File: src/rtl/alu_pkg.sv
// Shared op codes, FSM state encoding and op width for the multi-cycle ALU.
package alu_pkg;

   localparam int unsigned OP_W = 4;

   localparam logic [OP_W-1:0] OP_XOR   = 4'b0000;
   localparam logic [OP_W-1:0] OP_XNOR  = 4'b0001;
   localparam logic [OP_W-1:0] OP_ADD   = 4'b0010;
   localparam logic [OP_W-1:0] OP_SUB   = 4'b0011;
   localparam logic [OP_W-1:0] OP_OR    = 4'b0100;
   localparam logic [OP_W-1:0] OP_NOR   = 4'b0101;
   localparam logic [OP_W-1:0] OP_AND   = 4'b0110;
   localparam logic [OP_W-1:0] OP_MULTU = 4'b1000;
   localparam logic [OP_W-1:0] OP_SLT   = 4'b1001;
   localparam logic [OP_W-1:0] OP_SLTU  = 4'b1010;

   typedef enum logic [1:0] {
      StIdle = 2'd0,
      StMul  = 2'd1,
      StDone = 2'd2
   } state_t;

endpackage

File: src/rtl/alu_comb.sv
// Single-cycle datapath: logic ops, add/subtract with carry/overflow, and set-less-than.
module alu_comb
   import alu_pkg::*;
#(
   parameter int unsigned WIDTH = 32
) (
   input  logic [WIDTH-1:0] a,
   input  logic [WIDTH-1:0] b,
   input  logic [OP_W-1:0]  op,
   input  logic             cin,
   output logic [WIDTH-1:0] result,
   output logic             cout,
   output logic             v
);

   logic             inv_b;
   logic             c_in;
   logic [WIDTH-1:0] b_eff;
   logic [WIDTH-1:0] gen;
   logic [WIDTH-1:0] prop;
   logic [WIDTH-1:0] sum;
   logic [WIDTH:0]   carry;

   // Generate/propagate carry chain; compares force a true subtract regardless of cin.
   always_comb begin
      inv_b = (op == OP_SUB) || (op == OP_SLT) || (op == OP_SLTU);
      c_in  = ((op == OP_SLT) || (op == OP_SLTU)) ? 1'b1 : cin;
      b_eff = inv_b ? ~b : b;
      gen   = a & b_eff;
      prop  = a ^ b_eff;
      carry = '0;
      carry[0] = c_in;
      for (int i = 0; i < WIDTH; i++) begin
         carry[i+1] = gen[i] | (prop[i] & carry[i]);
      end
      sum = prop ^ carry[WIDTH-1:0];
   end

   always_comb begin
      result = '0;
      cout   = 1'b0;
      v      = 1'b0;
      case (op)
         OP_XOR:  result = a ^ b;
         OP_XNOR: result = ~(a ^ b);
         OP_OR:   result = a | b;
         OP_NOR:  result = ~(a | b);
         OP_AND:  result = a & b;
         OP_ADD, OP_SUB: begin
            result = sum;
            cout   = carry[WIDTH];
            v      = carry[WIDTH] ^ carry[WIDTH-1];
         end
         OP_SLT:  result[0] = sum[WIDTH-1] ^ carry[WIDTH] ^ carry[WIDTH-1];
         OP_SLTU: result[0] = ~carry[WIDTH];
         default: ;
      endcase
   end

endmodule

File: src/rtl/alu_mc.sv
// Multi-cycle ALU: handshaked front end, registered results, iterative unsigned multiply.
module alu_mc
   import alu_pkg::*;
#(
   parameter int unsigned WIDTH  = 32,
   parameter bit          MUL_EN = 1'b1
) (
   input  logic             clk,
   input  logic             rst_n,
   input  logic             in_valid,
   output logic             in_ready,
   input  logic [WIDTH-1:0] a,
   input  logic [WIDTH-1:0] b,
   input  logic [OP_W-1:0]  op,
   input  logic             cin,
   output logic             out_valid,
   input  logic             out_ready,
   output logic [WIDTH-1:0] result,
   output logic [WIDTH-1:0] result_hi,
   output logic             cout,
   output logic             v,
   output logic             busy
);

   localparam int unsigned CNT_W = $clog2(WIDTH + 1);

   state_t             state_q;
   logic [CNT_W-1:0]   cnt_q;
   logic [2*WIDTH:0]   acc_q;
   logic [WIDTH-1:0]   mcand_q;

   logic [WIDTH-1:0]   comb_result;
   logic               comb_cout;
   logic               comb_v;
   logic               accept;
   logic               is_mul;
   logic [WIDTH:0]     upper;
   logic [2*WIDTH:0]   acc_step;

   alu_comb #(
      .WIDTH(WIDTH)
   ) u_comb (
      .a      (a),
      .b      (b),
      .op     (op),
      .cin    (cin),
      .result (comb_result),
      .cout   (comb_cout),
      .v      (comb_v)
   );

   assign in_ready = (state_q != StMul) && (!out_valid || out_ready);

   // One shift-add step: conditional add into the upper half, then shift the carry down.
   always_comb begin
      accept   = in_valid && in_ready;
      is_mul   = MUL_EN && (op == OP_MULTU);
      upper    = acc_q[2*WIDTH:WIDTH] + {1'b0, (acc_q[0] ? mcand_q : {WIDTH{1'b0}})};
      acc_step = {1'b0, upper, acc_q[WIDTH-1:1]};
   end

   always_ff @(posedge clk or negedge rst_n) begin
      if (!rst_n) begin
         state_q   <= StIdle;
         cnt_q     <= '0;
         acc_q     <= '0;
         mcand_q   <= '0;
         out_valid <= 1'b0;
         result    <= '0;
         result_hi <= '0;
         cout      <= 1'b0;
         v         <= 1'b0;
         busy      <= 1'b0;
      end else begin
         unique case (state_q)
            StIdle, StDone: begin
               if (accept) begin
                  if (is_mul) begin
                     state_q   <= StMul;
                     acc_q     <= {1'b0, {WIDTH{1'b0}}, b};
                     mcand_q   <= a;
                     cnt_q     <= CNT_W'(WIDTH);
                     out_valid <= 1'b0;
                     busy      <= 1'b1;
                  end else begin
                     state_q   <= StDone;
                     result    <= comb_result;
                     result_hi <= '0;
                     cout      <= comb_cout;
                     v         <= comb_v;
                     out_valid <= 1'b1;
                  end
               end else if ((state_q == StDone) && out_ready) begin
                  state_q   <= StIdle;
                  out_valid <= 1'b0;
               end
            end
            StMul: begin
               acc_q <= acc_step;
               cnt_q <= cnt_q - CNT_W'(1);
               if (cnt_q == CNT_W'(1)) begin
                  state_q   <= StDone;
                  result    <= acc_step[WIDTH-1:0];
                  result_hi <= acc_step[2*WIDTH-1:WIDTH];
                  cout      <= 1'b0;
                  v         <= 1'b0;
                  out_valid <= 1'b1;
                  busy      <= 1'b0;
               end
            end
            default: state_q <= StIdle;
         endcase
      end
   end

endmodule

File: config.mk
export PLATFORM = ihp-sg13g2
export DESIGN_NAME = alu_mc
export DESIGN_NICKNAME = d
export VERILOG_FILES = /design/src/rtl/alu_pkg.sv /design/src/rtl/alu_comb.sv /design/src/rtl/alu_mc.sv
export SDC_FILE = /design/constraint.sdc
export NUM_CORES = 1
export LEC_CHECK = 0
export BUFFER_PORTS_ARGS = -buffer_cell sg13g2_buf_2
export CORE_AREA = 18 18 275 278
export CTS_BUF_LIST = sg13g2_buf_8
export DETAILED_ROUTE_END_ITERATION = 7
export DIE_AREA = 0 0 293 296
export GPL_TIMING_DRIVEN = 1
export HOLD_SLACK_MARGIN = 0.02
export SLEW_MARGIN = 20
export SYNTH_ARGS = -nofsm -noshare
export SYNTH_HDL_FRONTEND = slang
export SYNTH_SLANG_ARGS = --single-unit
File: constraint.sdc
create_clock -name clk -period 9.65 [get_ports clk]
set_clock_uncertainty 0.05 [all_clocks]
set_input_delay 1.93 -clock clk [delete_from_list [all_inputs] [get_ports clk]]
set_output_delay 1.93 -clock clk [all_outputs]
set_load 0.05 [all_outputs]
==> summary.txt, run 1 <==
status -> finished, violations left
failing checks -> max-fanout violations
HP Class -> flop to flop
crit end category -> flop
Critical R2R Capture -> acc_q[62]
Worst Min Path Start -> result_hi[3]
Vias -> 13,600
Critical path origin -> op[2]
NetSw -> 801.9 µW
clk buf depth -> 3
syn_nets -> 1,997
Worst VDD drop -> 1.814 mV
worst-case reg-to-reg path depth -> 24
Setup Fix Bufs, Post-CTS -> 0
DPL Wire Length -> 48.33 mm
DR vias/cell -> 6.584
unrepaired setup endpoints after global routing -> false
synthesized area per cell -> 13.21 µm²
Tot GR Track Use -> 0.08984
post-CTS resize count -> 0
Tap Cells -> 0
top cell type's share of synthesized area -> 0.3316
switch share -> 0.2960
antenna diode count -> 0
most common cell in the synthesized netlist -> nand2_1
reg2reg start -> mcand_q[4]
WP data arrival -> 6.67 ns
Synth Flop Type -> dfrbpq_1
share of layout cells above drive strength 1 -> 0.09879
Combinational Power Share -> 0.264
Final ANT Viol Nets -> 0
Layout area overhead -> 7.090%
Routed WL -> 60.29 mm
Final Hold Viols -> 0
max-fanout violation count -> 1
Final Max Slew Viols -> 0
GP Congestion -> 0.4953
Seq/Total Area, Yosys -> 0.3316
I/O pin count -> 142
CTS Sinks -> 172
cts hold-fix bufs -> 0
First-pass DRT Iterations -> 4
Worst-path clk slew -> 0.03 ns
Clock Root Buffer -> buf_8
fmax -> 0.1528 GHz
CORE AREA -> 0.06588 mm²
endpoints failing setup -> 0
initial antenna violation count -> 0
maxcap violations -> 0
Critical Path Source Type -> primary input
Final Critical Period -> 6.546 ns
power per cell area -> 99.54 mW/mm²
Port Buf Inserts -> 141
final net count -> 2,128
Die Height -> 296 µm
hold depth -> 2
vias in the first global route -> 13,500
Synth Register Bits -> 172
first-pass GRT wire length -> 92.87 mm
grt total ovfl -> 0
post-route Metal2 wirelength -> 29.75 mm
num rows -> 68
Worst Max-Slew Pin Slew -> 0.4229 ns
Rel. slew slack -> 0.8313
CP max FO -> 8
cell internal pwr -> 1.905 mW
setup TNS -> 0 ns
CP required -> 9.78 ns
top cells by area, synth -> dfrbpq_1 (33%), o21ai_1 (8.1%), nand2_1 (6.7%), xnor2_1 (6.3%), buf_1 (6.0%)
CTS tree -> built
reg-to-reg slack, setup -> 4.90 ns
H-tree depth -> 5
WS Path Type -> primary input to flop
Initial Utilization -> 0.3857
die width -> 293 µm
drt wl/cell -> 29.20 µm
Cell Area, Synth -> 0.02541 mm²
most frequent cells after synthesis -> nand2_1 (236), o21ai_1 (227), buf_1 (211), dfrbpq_1 (172), nor2_1 (158)
YS warnings -> 1
Netlist cell types -> 36
FILL cells -> 4,213
cell taking the most area after synthesis -> dfrbpq_1
post-route DRC violation count -> 0
die area -> 0.08673 mm²
WHS Endpoint -> result_hi[3]
Seq pwr share -> 0.512
worst-skew pair later-pin latency -> 0.31 ns
largest net degree at the start of global routing -> 17
Mapped Cells -> 1,924
Metal4 wire length -> 3.205 mm
Initial DRC Count -> 976
routed wl Metal3 -> 27.31 mm
Final Core Density -> 0.4131
Final Cycle Share -> 0.6783
CTS Buf Count -> 49
clock power share -> 0.224
Pleak -> 2531 nW
## power by group through the flow
| stage | registers [mW] | clock network, mW | logic [mW] |
|---|---|---|---|
| after global placement | 1.39 | 0 | 0.691 |
| after detailed placement | 1.39 | 0 | 0.709 |
| after global routing | 1.41 | 0.645 | 0.791 |
| final | 1.39 | 0.608 | 0.714 |
| after CTS | 1.39 | 0.611 | 0.712 |
| after floorplan | 1.35 | 0 | 0.578 |
## kinds of logic after synthesis
family / Yosys count / synth area share
buf+inv: 315 / 0.09569
xor+xnor: 156 / 0.08912
mux: 64 / 0.04570
flops: 172 / 0.3316
simple gates: 701 / 0.2355
compound gates: 516 / 0.2024
## stage by stage
step	instance area [µm²]	hold WS [ns]	power [mW]	setup slack, ns	instances
floorplan	25410	0.2096	1.932	3.899	1924
finish	27210	0.2363	2.709	3.104	2065
global route	27210	0.2534	2.845	2.669	2065
CTS	27210	0.2404	2.709	3.193	2065
detailed placement	25990	0.2305	2.103	2.870	2004
global placement	25990	0.2228	2.080	3.069	2004
## per-layer routing
metal / GRT usage / share of wire / up-vias
Metal1: - / - / 6889
Metal2: 0.2144 / 0.49 / 6223
Metal3: 0.1473 / 0.45 / 482
Metal4: 0.003942 / 0.053 / 2
Metal5: 0 / 0.00046 / -
## registers in the layout, summed over array words and instances (netlist names)
name,cells
result,32
state_q,2
cout,1
v,1
mcand_q,32
out_valid,1
cnt_q,6
result_hi,32
busy,1
acc_q,64
## worst max-delay path by stage
stage                       endpoint  cells past startpoint
after global placement    result[31]                     27
after CTS                 result[30]                     27
final                     result[30]                     27
after global routing       result[0]                     27
after floorplan                    v                     33
after detailed placement  result[30]                     27
## final cells by class
class                      instances  area, µm²  area share
sequential                       172       8426      0.3096
clock inverter                    12      65.32    0.002400
clock buffer                      49       1156     0.04247
multi-input combinational       1437      14560      0.5348
inverter                          61      332.0     0.01220
timing repair buffer             334       2680     0.09847
## cells in the final DEF (no fill, tap or decap), drive strengths merged
cell type  Yosys  final
buf          254    383
a21o          46     46
dfrbpq       172    172
nand2b        23     23
nand3b        35     35
a21oi        135    135
or4            4      4
nand4         14     14
xnor2        110    110
nor4          10     10
o21ai        227    227
inv           61     73
nor2b         25     25
nor2         158    158
xor2          46     46
a221oi        22     22
mux2          64     64
and2          31     31
and3           6      6
and4           6      6
or2           26     26
nor3          46     46
nand3         72     72
a22oi         86     86
or3            8      8
nand2        237    237
## critical path, cell delays in order
cell	delay, ns
buf_2	0.10
buf_1	0.16
nor2b_1	0.20
a22oi_1	0.24
xor2_1	0.16
a21oi_2	0.10
a22oi_1	0.10
nor4_2	0.28
a221oi_1	0.23
a22oi_1	0.13
nand3b_1	0.10
a221oi_1	0.18
o21ai_1	0.14
nand4_1	0.31
a221oi_1	0.33
a22oi_1	0.16
nor3_2	0.21
a221oi_1	0.18
a22oi_1	0.19
or4_2	0.16
and4_1	0.26
o21ai_1	0.21
buf_1	0.18
a21o_1	0.14
and4_1	0.10
nor4_2	0.13
a21oi_1	0.05
(Power assumes the default switching activity.)
==> run 2: changes to the inputs <==
Clock period 9.65 ns to 5.5 ns, I/O delays scaled along.
==> summary.txt, run 2 (synthesis gave the netlist of run 1 again) <==
reg2reg start -> mcand_q[4] (unchanged)
WHS Endpoint -> acc_q[28] (was result_hi[3])
Combinational Power Share -> 0.266 (was 0.264)
crit-path max cell delay -> 0.27 ns (was 0.33 ns)
crit end category -> flop (unchanged)
CORE AREA -> 0.06588 mm² (unchanged)
reg-to-reg slack, setup -> 0.82 ns (was 4.90 ns)
First-pass DRT Iterations -> 4 (unchanged)
Tot GR Track Use -> 0.08935 (was 0.08984)
Seq pwr share -> 0.510 (was 0.512)
slowest CP cell -> a221oi_1 (unchanged)
status -> finished, violations left (unchanged)
GP Congestion -> 0.4957 (was 0.4953)
Critical R2R Capture -> acc_q[62] (unchanged)
Final Hold Viols -> 0 (unchanged)
clock power share -> 0.224 (about the same)
Final Max Slew Viols -> 0 (unchanged)
cell repeated most along the worst path -> buf_1 (was a22oi_1)
antenna diode count -> 0 (unchanged)
Routed WL -> 61.12 mm (was 60.29 mm)
cts hold-fix bufs -> 0 (unchanged)
NetSw -> 1.415 mW (was 801.9 µW)
initial antenna violation count -> 0 (unchanged)
post-route DRC violation count -> 0 (unchanged)
Critical Path Source Type -> primary input (unchanged)
CP max FO -> 6 (was 8)
num rows -> 68 (unchanged)
vias in the first global route -> 13,280 (was 13,500)
hold depth -> 2 (unchanged)
power per cell area -> 173.8 mW/mm² (was 99.54 mW/mm²)
placed instance area -> 0.02602 mm² (was 0.02599 mm²)
fmax -> 0.1857 GHz
Port Buf Inserts -> 141 (unchanged)
DP Worst Slack -> -0.1535 ns (was 2.870 ns)
max reg flops -> 64 (unchanged)
Fin Hold WS -> 0.2341 ns (was 0.2363 ns)
CTS Buf Count -> 49 (unchanged)
Final ANT Viol Nets -> 0 (unchanged)
maxcap violations -> 0 (unchanged)
Setup WS post-layout -> 0.1154 ns (was 3.104 ns)
Final Critical Period -> 5.385 ns
drt wl/cell -> 29.17 µm (was 29.20 µm)
I/O pin count -> 142 (unchanged)
largest net degree at the start of global routing -> 17 (unchanged)
unrepaired setup endpoints after global routing -> true (was false)
final net count -> 2,158 (was 2,128)
Worst VDD drop -> 5.257 mV (was 1.814 mV)
Tap Cells -> 0 (unchanged)
WP data arrival -> 5.52 ns (was 6.67 ns)
Worst Min Path Start -> acc_q[28] (was result_hi[3])
DR vias/cell -> 6.618 (was 6.584)
Final Cycle Share -> 0.9790
worst-skew pair later-pin latency -> 0.32 ns (was 0.31 ns)
cell internal pwr -> 3.351 mW (was 1.905 mW)
Non-Filler Instances -> 2,095 (was 2,065)
share of layout cells above drive strength 1 -> 0.09881 (was 0.09879)
# placed instances -> 2,008 (was 2,004)
Die Height -> 296 µm (unchanged)
grt total ovfl -> 0 (unchanged)
HP Class -> flop to flop (unchanged)
first-pass GRT wire length -> 92.17 mm (was 92.87 mm)
Rel. slew slack -> 0.8216 (was 0.8313)
clk buf depth -> 3 (unchanged)
die width -> 293 µm (unchanged)
CTS tree -> built (unchanged)
die area -> 0.08673 mm² (unchanged)
Initial Utilization -> 0.3857 (unchanged)
failing checks -> max-fanout violations (unchanged)
CP required -> 5.64 ns (was 9.78 ns)
max-fanout violation count -> 1 (unchanged)
endpoints failing setup -> 0 (unchanged)
CTS Sinks -> 172 (unchanged)
Vias -> 13,870 (was 13,600)
commonest non-fill, non-tap cell in the layout -> nand2_1 (unchanged)
Worst Max-Slew Pin Slew -> 0.4472 ns (was 0.4229 ns)
Pleak -> 2520 nW (was 2531 nW)
FILL cells -> 4,208 (was 4,213)
WS Path Type -> primary input to flop (unchanged)
Worst-path clk slew -> 0.03 ns (about the same)
Reg with most FFs -> acc_q (unchanged)
commonest non-fill, non-tap cells in the layout -> nand2_1 (236), o21ai_1 (227), buf_1 (221) (was nand2_1 (236), o21ai_1 (227), buf_1 (193))
Clock Root Buffer -> buf_8 (unchanged)
final instance area -> 0.02744 mm² (was 0.02721 mm²)
DPL Wire Length -> 48.18 mm (was 48.33 mm)
Initial DRC Count -> 928 (was 976)
Layout area overhead -> 7.975% (was 7.090%)
worst-case reg-to-reg path depth -> 24 (unchanged)
Final Total Pwr -> 4.769 mW (was 2.709 mW)
H-tree depth -> 5 (unchanged)
switch share -> 0.2967 (was 0.2960)
-- run 2: per-stage QoR --
stage,util,setup TNS [ns]
after floorplan,-,0
after global placement,0.3950,0
after detailed placement,0.3950,-0.4445
after CTS,0.4135,0
after global routing,0.4165,-0.4054
final,0.4165,0
-- run 2: what timing repair did --
item,4_1_cts,5_1_grt
endpoints found under the setup margin,0,9
gates resized for setup,0,1
setup buffers,0,26
endpoints found under the hold margin,0,0
-- run 2: critical path: cells and delay by family --
kind / cells / cell delay [ns]
buffers and inverters: 23 / 1.85
AOI/OAI and AO/OA: 11 / 1.30
muxes: 1 / 0.12
and+or+nand+nor: 5 / 0.69
xor gates and xnor gates: 3 / 0.43
-- run 2: worst max path at each step --
stage          start         end  slack (ns)  cells past startpoint
4_1_cts        op[3]           v        0.17                     26
5_1_grt        op[0]  result[17]       -0.27                     43
6_report       op[3]  result[17]        0.12                     43
2_1_floorplan  op[3]           v        0.58                     33
3_3_place_gp   op[0]           v        0.01                     26
3_5_place_dp   op[3]           v       -0.15                     26
-- run 2: final cells by class --
class / instances / area [µm²] / area share
multi-input combinational: 1437 / 14560 / 0.5306
sequential: 172 / 8426 / 0.3071
timing repair buffer: 364 / 2901 / 0.1057
clock buffer: 49 / 1156 / 0.04212
inverter: 61 / 332.0 / 0.01210
clock inverter: 12 / 65.32 / 0.002380
-- run 2: power groups by stage --
stage               Sequential (mW)  Clock [mW]  Combinational [mW]
floorplan                      2.38           0                1.01
global placement               2.44           0                1.21
detailed placement             2.45           0                1.24
CTS                            2.43        1.07                1.25
global route                   2.47        1.14                1.40
finish                         2.43        1.07                1.27
-- run 2: per-layer routing --
layer | vias up | GRT usage | routed length (µm)
Metal3 | 476 | 0.1448 | 27420
Metal1 | 6948 | - | -
Metal4 | 4 | 0.003358 | 3275
Metal2 | 6437 | 0.2159 | 30380
Metal5 | - | 0 | 43
==> run 3: changes to the inputs <==
Settings changed: CTS_BUF_LIST sg13g2_buf_8 to default, SKIP_CTS_REPAIR_TIMING from default to 1.
==> summary.txt, run 3 (synthesis gave the netlist of run 1 again) <==
status -> finished, violations left (unchanged)
failing checks -> max-fanout violations (unchanged)
CTS Sinks -> 172 (unchanged)
Reg with most FFs -> acc_q (unchanged)
crit end category -> flop (unchanged)
cell internal pwr -> 3.561 mW (was 3.351 mW)
share of layout cells above drive strength 1 -> 0.09890 (was 0.09881)
DR vias/cell -> 6.631 (was 6.618)
CP max FO -> 6 (unchanged)
post-route DRC violation count -> 0 (unchanged)
commonest non-fill, non-tap cells in the layout -> nand2_1 (236), o21ai_1 (227), buf_1 (219) (was nand2_1 (236), o21ai_1 (227), buf_1 (221))
H-tree depth -> 5 (unchanged)
Port Buf Inserts -> 141 (unchanged)
Initial Utilization -> 0.3857 (unchanged)
Final Max Slew Viols -> 0 (unchanged)
switch share -> 0.2889 (was 0.2967)
Multi-input gate area -> 0.01456 mm² (unchanged)
Final Cycle Share -> 0.9624 (was 0.9790)
drt wl/cell -> 29.16 µm (was 29.17 µm)
Vias -> 13,880 (was 13,870)
antenna diode count -> 0 (unchanged)
Tap Cells -> 0 (unchanged)
CORE AREA -> 0.06588 mm² (unchanged)
CP required -> 5.70 ns (was 5.64 ns)
placed instance area -> 0.02602 mm² (unchanged)
max reg flops -> 64 (unchanged)
Register Area -> 0.008426 mm² (unchanged)
Worst-path clk slew -> 0.03 ns (about the same)
initial antenna violation count -> 0 (unchanged)
largest net degree at the start of global routing -> 17 (unchanged)
commonest non-fill, non-tap cell in the layout -> nand2_1 (unchanged)
die width -> 293 µm (unchanged)
fmax -> 0.1889 GHz (was 0.1857 GHz)
cell repeated most along the worst path -> buf_1 (unchanged)
endpoints failing setup -> 0 (unchanged)
Routed WL -> 61.04 mm (was 61.12 mm)
max-fanout violation count -> 1 (unchanged)
HP Class -> flop to flop (unchanged)
vias in the first global route -> 13,280 (about the same)
Layout area overhead -> 9.289% (was 7.975%)
worst-skew pair later-pin latency -> 0.38 ns (was 0.32 ns)
CTS tree -> built (unchanged)
Worst VDD drop -> 3.558 mV (was 5.257 mV)
Final Critical Period -> 5.293 ns (was 5.385 ns)
WP data arrival -> 5.49 ns (was 5.52 ns)
Pleak -> 2514 nW (was 2520 nW)
grt total ovfl -> 0 (unchanged)
Combinational Power Share -> 0.253 (was 0.266)
Final ANT Viol Nets -> 0 (unchanged)
maxcap violations -> 0 (unchanged)
Final Hold Viols -> 0 (unchanged)
num rows -> 68 (unchanged)
setup TNS -> 0 ns (unchanged)
First-pass DRT Iterations -> 5 (was 4)
worst-case reg-to-reg path depth -> 24 (unchanged)
CTS Buf Count -> 49 (unchanged)
first-pass GRT wire length -> 92.34 mm (was 92.17 mm)
power per cell area -> 180.5 mW/mm² (was 173.8 mW/mm²)
Rel. slew slack -> 0.8238 (was 0.8216)
NetSw -> 1.448 mW (was 1.415 mW)
clk buf depth -> 3 (unchanged)
Worst Max-Slew Pin Slew -> 0.4418 ns (was 0.4472 ns)
final instance area -> 0.02777 mm² (was 0.02744 mm²)
GP Congestion -> 0.4957 (unchanged)
final net count -> 2,156 (was 2,158)
Seq pwr share -> 0.485 (was 0.510)
crit-path max cell delay -> 0.29 ns (was 0.27 ns)
hold depth -> 2 (unchanged)
Fin Hold WS -> 0.2319 ns (was 0.2341 ns)
Tot GR Track Use -> 0.08952 (was 0.08935)
I/O pin count -> 142 (unchanged)
Final Total Pwr -> 5.012 mW (was 4.769 mW)
FILL cells -> 4,163 (was 4,208)
Initial DRC Count -> 978 (was 928)
clock power share -> 0.262 (was 0.224)
Critical Path Source Type -> primary input (unchanged)
WS Path Type -> primary input to flop (unchanged)
slowest CP cell -> a221oi_1 (unchanged)
die area -> 0.08673 mm² (unchanged)
Die Height -> 296 µm (unchanged)
DPL Wire Length -> 48.18 mm (unchanged)
Clock Root Buffer -> buf_8 (unchanged)
## run 3: cell types whose count changed in the layout (fill, tap and decap cells not counted)
cell | previous run | this run
buf_1 | 221 | 219
buf_16 | 0 | 16
buf_8 | 49 | 33
## run 3: metal layers
layer / GRT usage / vias to the layer above / routed length, µm
Metal5: 0 / - / 82
Metal4: 0.003504 / 10 / 3820
Metal3: 0.1449 / 568 / 27390
Metal2: 0.2163 / 6353 / 29750
Metal1: - / 6948 / -
## run 3: final timing paths
path	startpoint	endpoint	slack, ns
setup / recovery	op[3]	result[17]	0.21
hold / removal	acc_q[28]	acc_q[28]	0.23
setup reg to reg	mcand_q[4]	acc_q[62]	0.82
hold reg to reg	acc_q[28]	acc_q[28]	0.23
max in group asynchronous	rst_n	result[0]	3.31
min in group asynchronous	rst_n	acc_q[15]	0.96
## run 3: final cells by class
type	instances	area share
multi-input combinational	1437	0.5242
sequential	172	0.3034
timing repair buffer	362	0.1039
clock buffer	49	0.05416
inverter	61	0.01196
clock inverter	12	0.002352
## run 3: critical path, delay by kind of cell
| kind | cells | cell delay, ns |
|---|---|---|
| buffers and inverters | 23 | 1.82 |
| XOR/XNOR | 3 | 0.43 |
| multiplexers | 1 | 0.12 |
| AO/OA/AOI/OAI | 11 | 1.32 |
| AND/OR/NAND/NOR | 5 | 0.68 |
## run 3: through the flow
stage	setup slack, ns	std cells	util
finish	0.2066	2093	0.4215
global route	-0.1185	2093	0.4215
CTS	0.2415	2069	0.4188
detailed placement	-0.1535	2008	0.3950
global placement	0.01074	2008	0.3950
floorplan	0.5790	1924	-
## run 3: power by group through the flow
stage	clock network [mW]	logic, mW	registers (mW)
5_1_grt	1.38	1.40	2.47
3_5_place_dp	0	1.24	2.45
2_1_floorplan	0	1.01	2.38
6_report	1.31	1.27	2.43
4_1_cts	1.32	1.25	2.43
3_3_place_gp	0	1.21	2.44
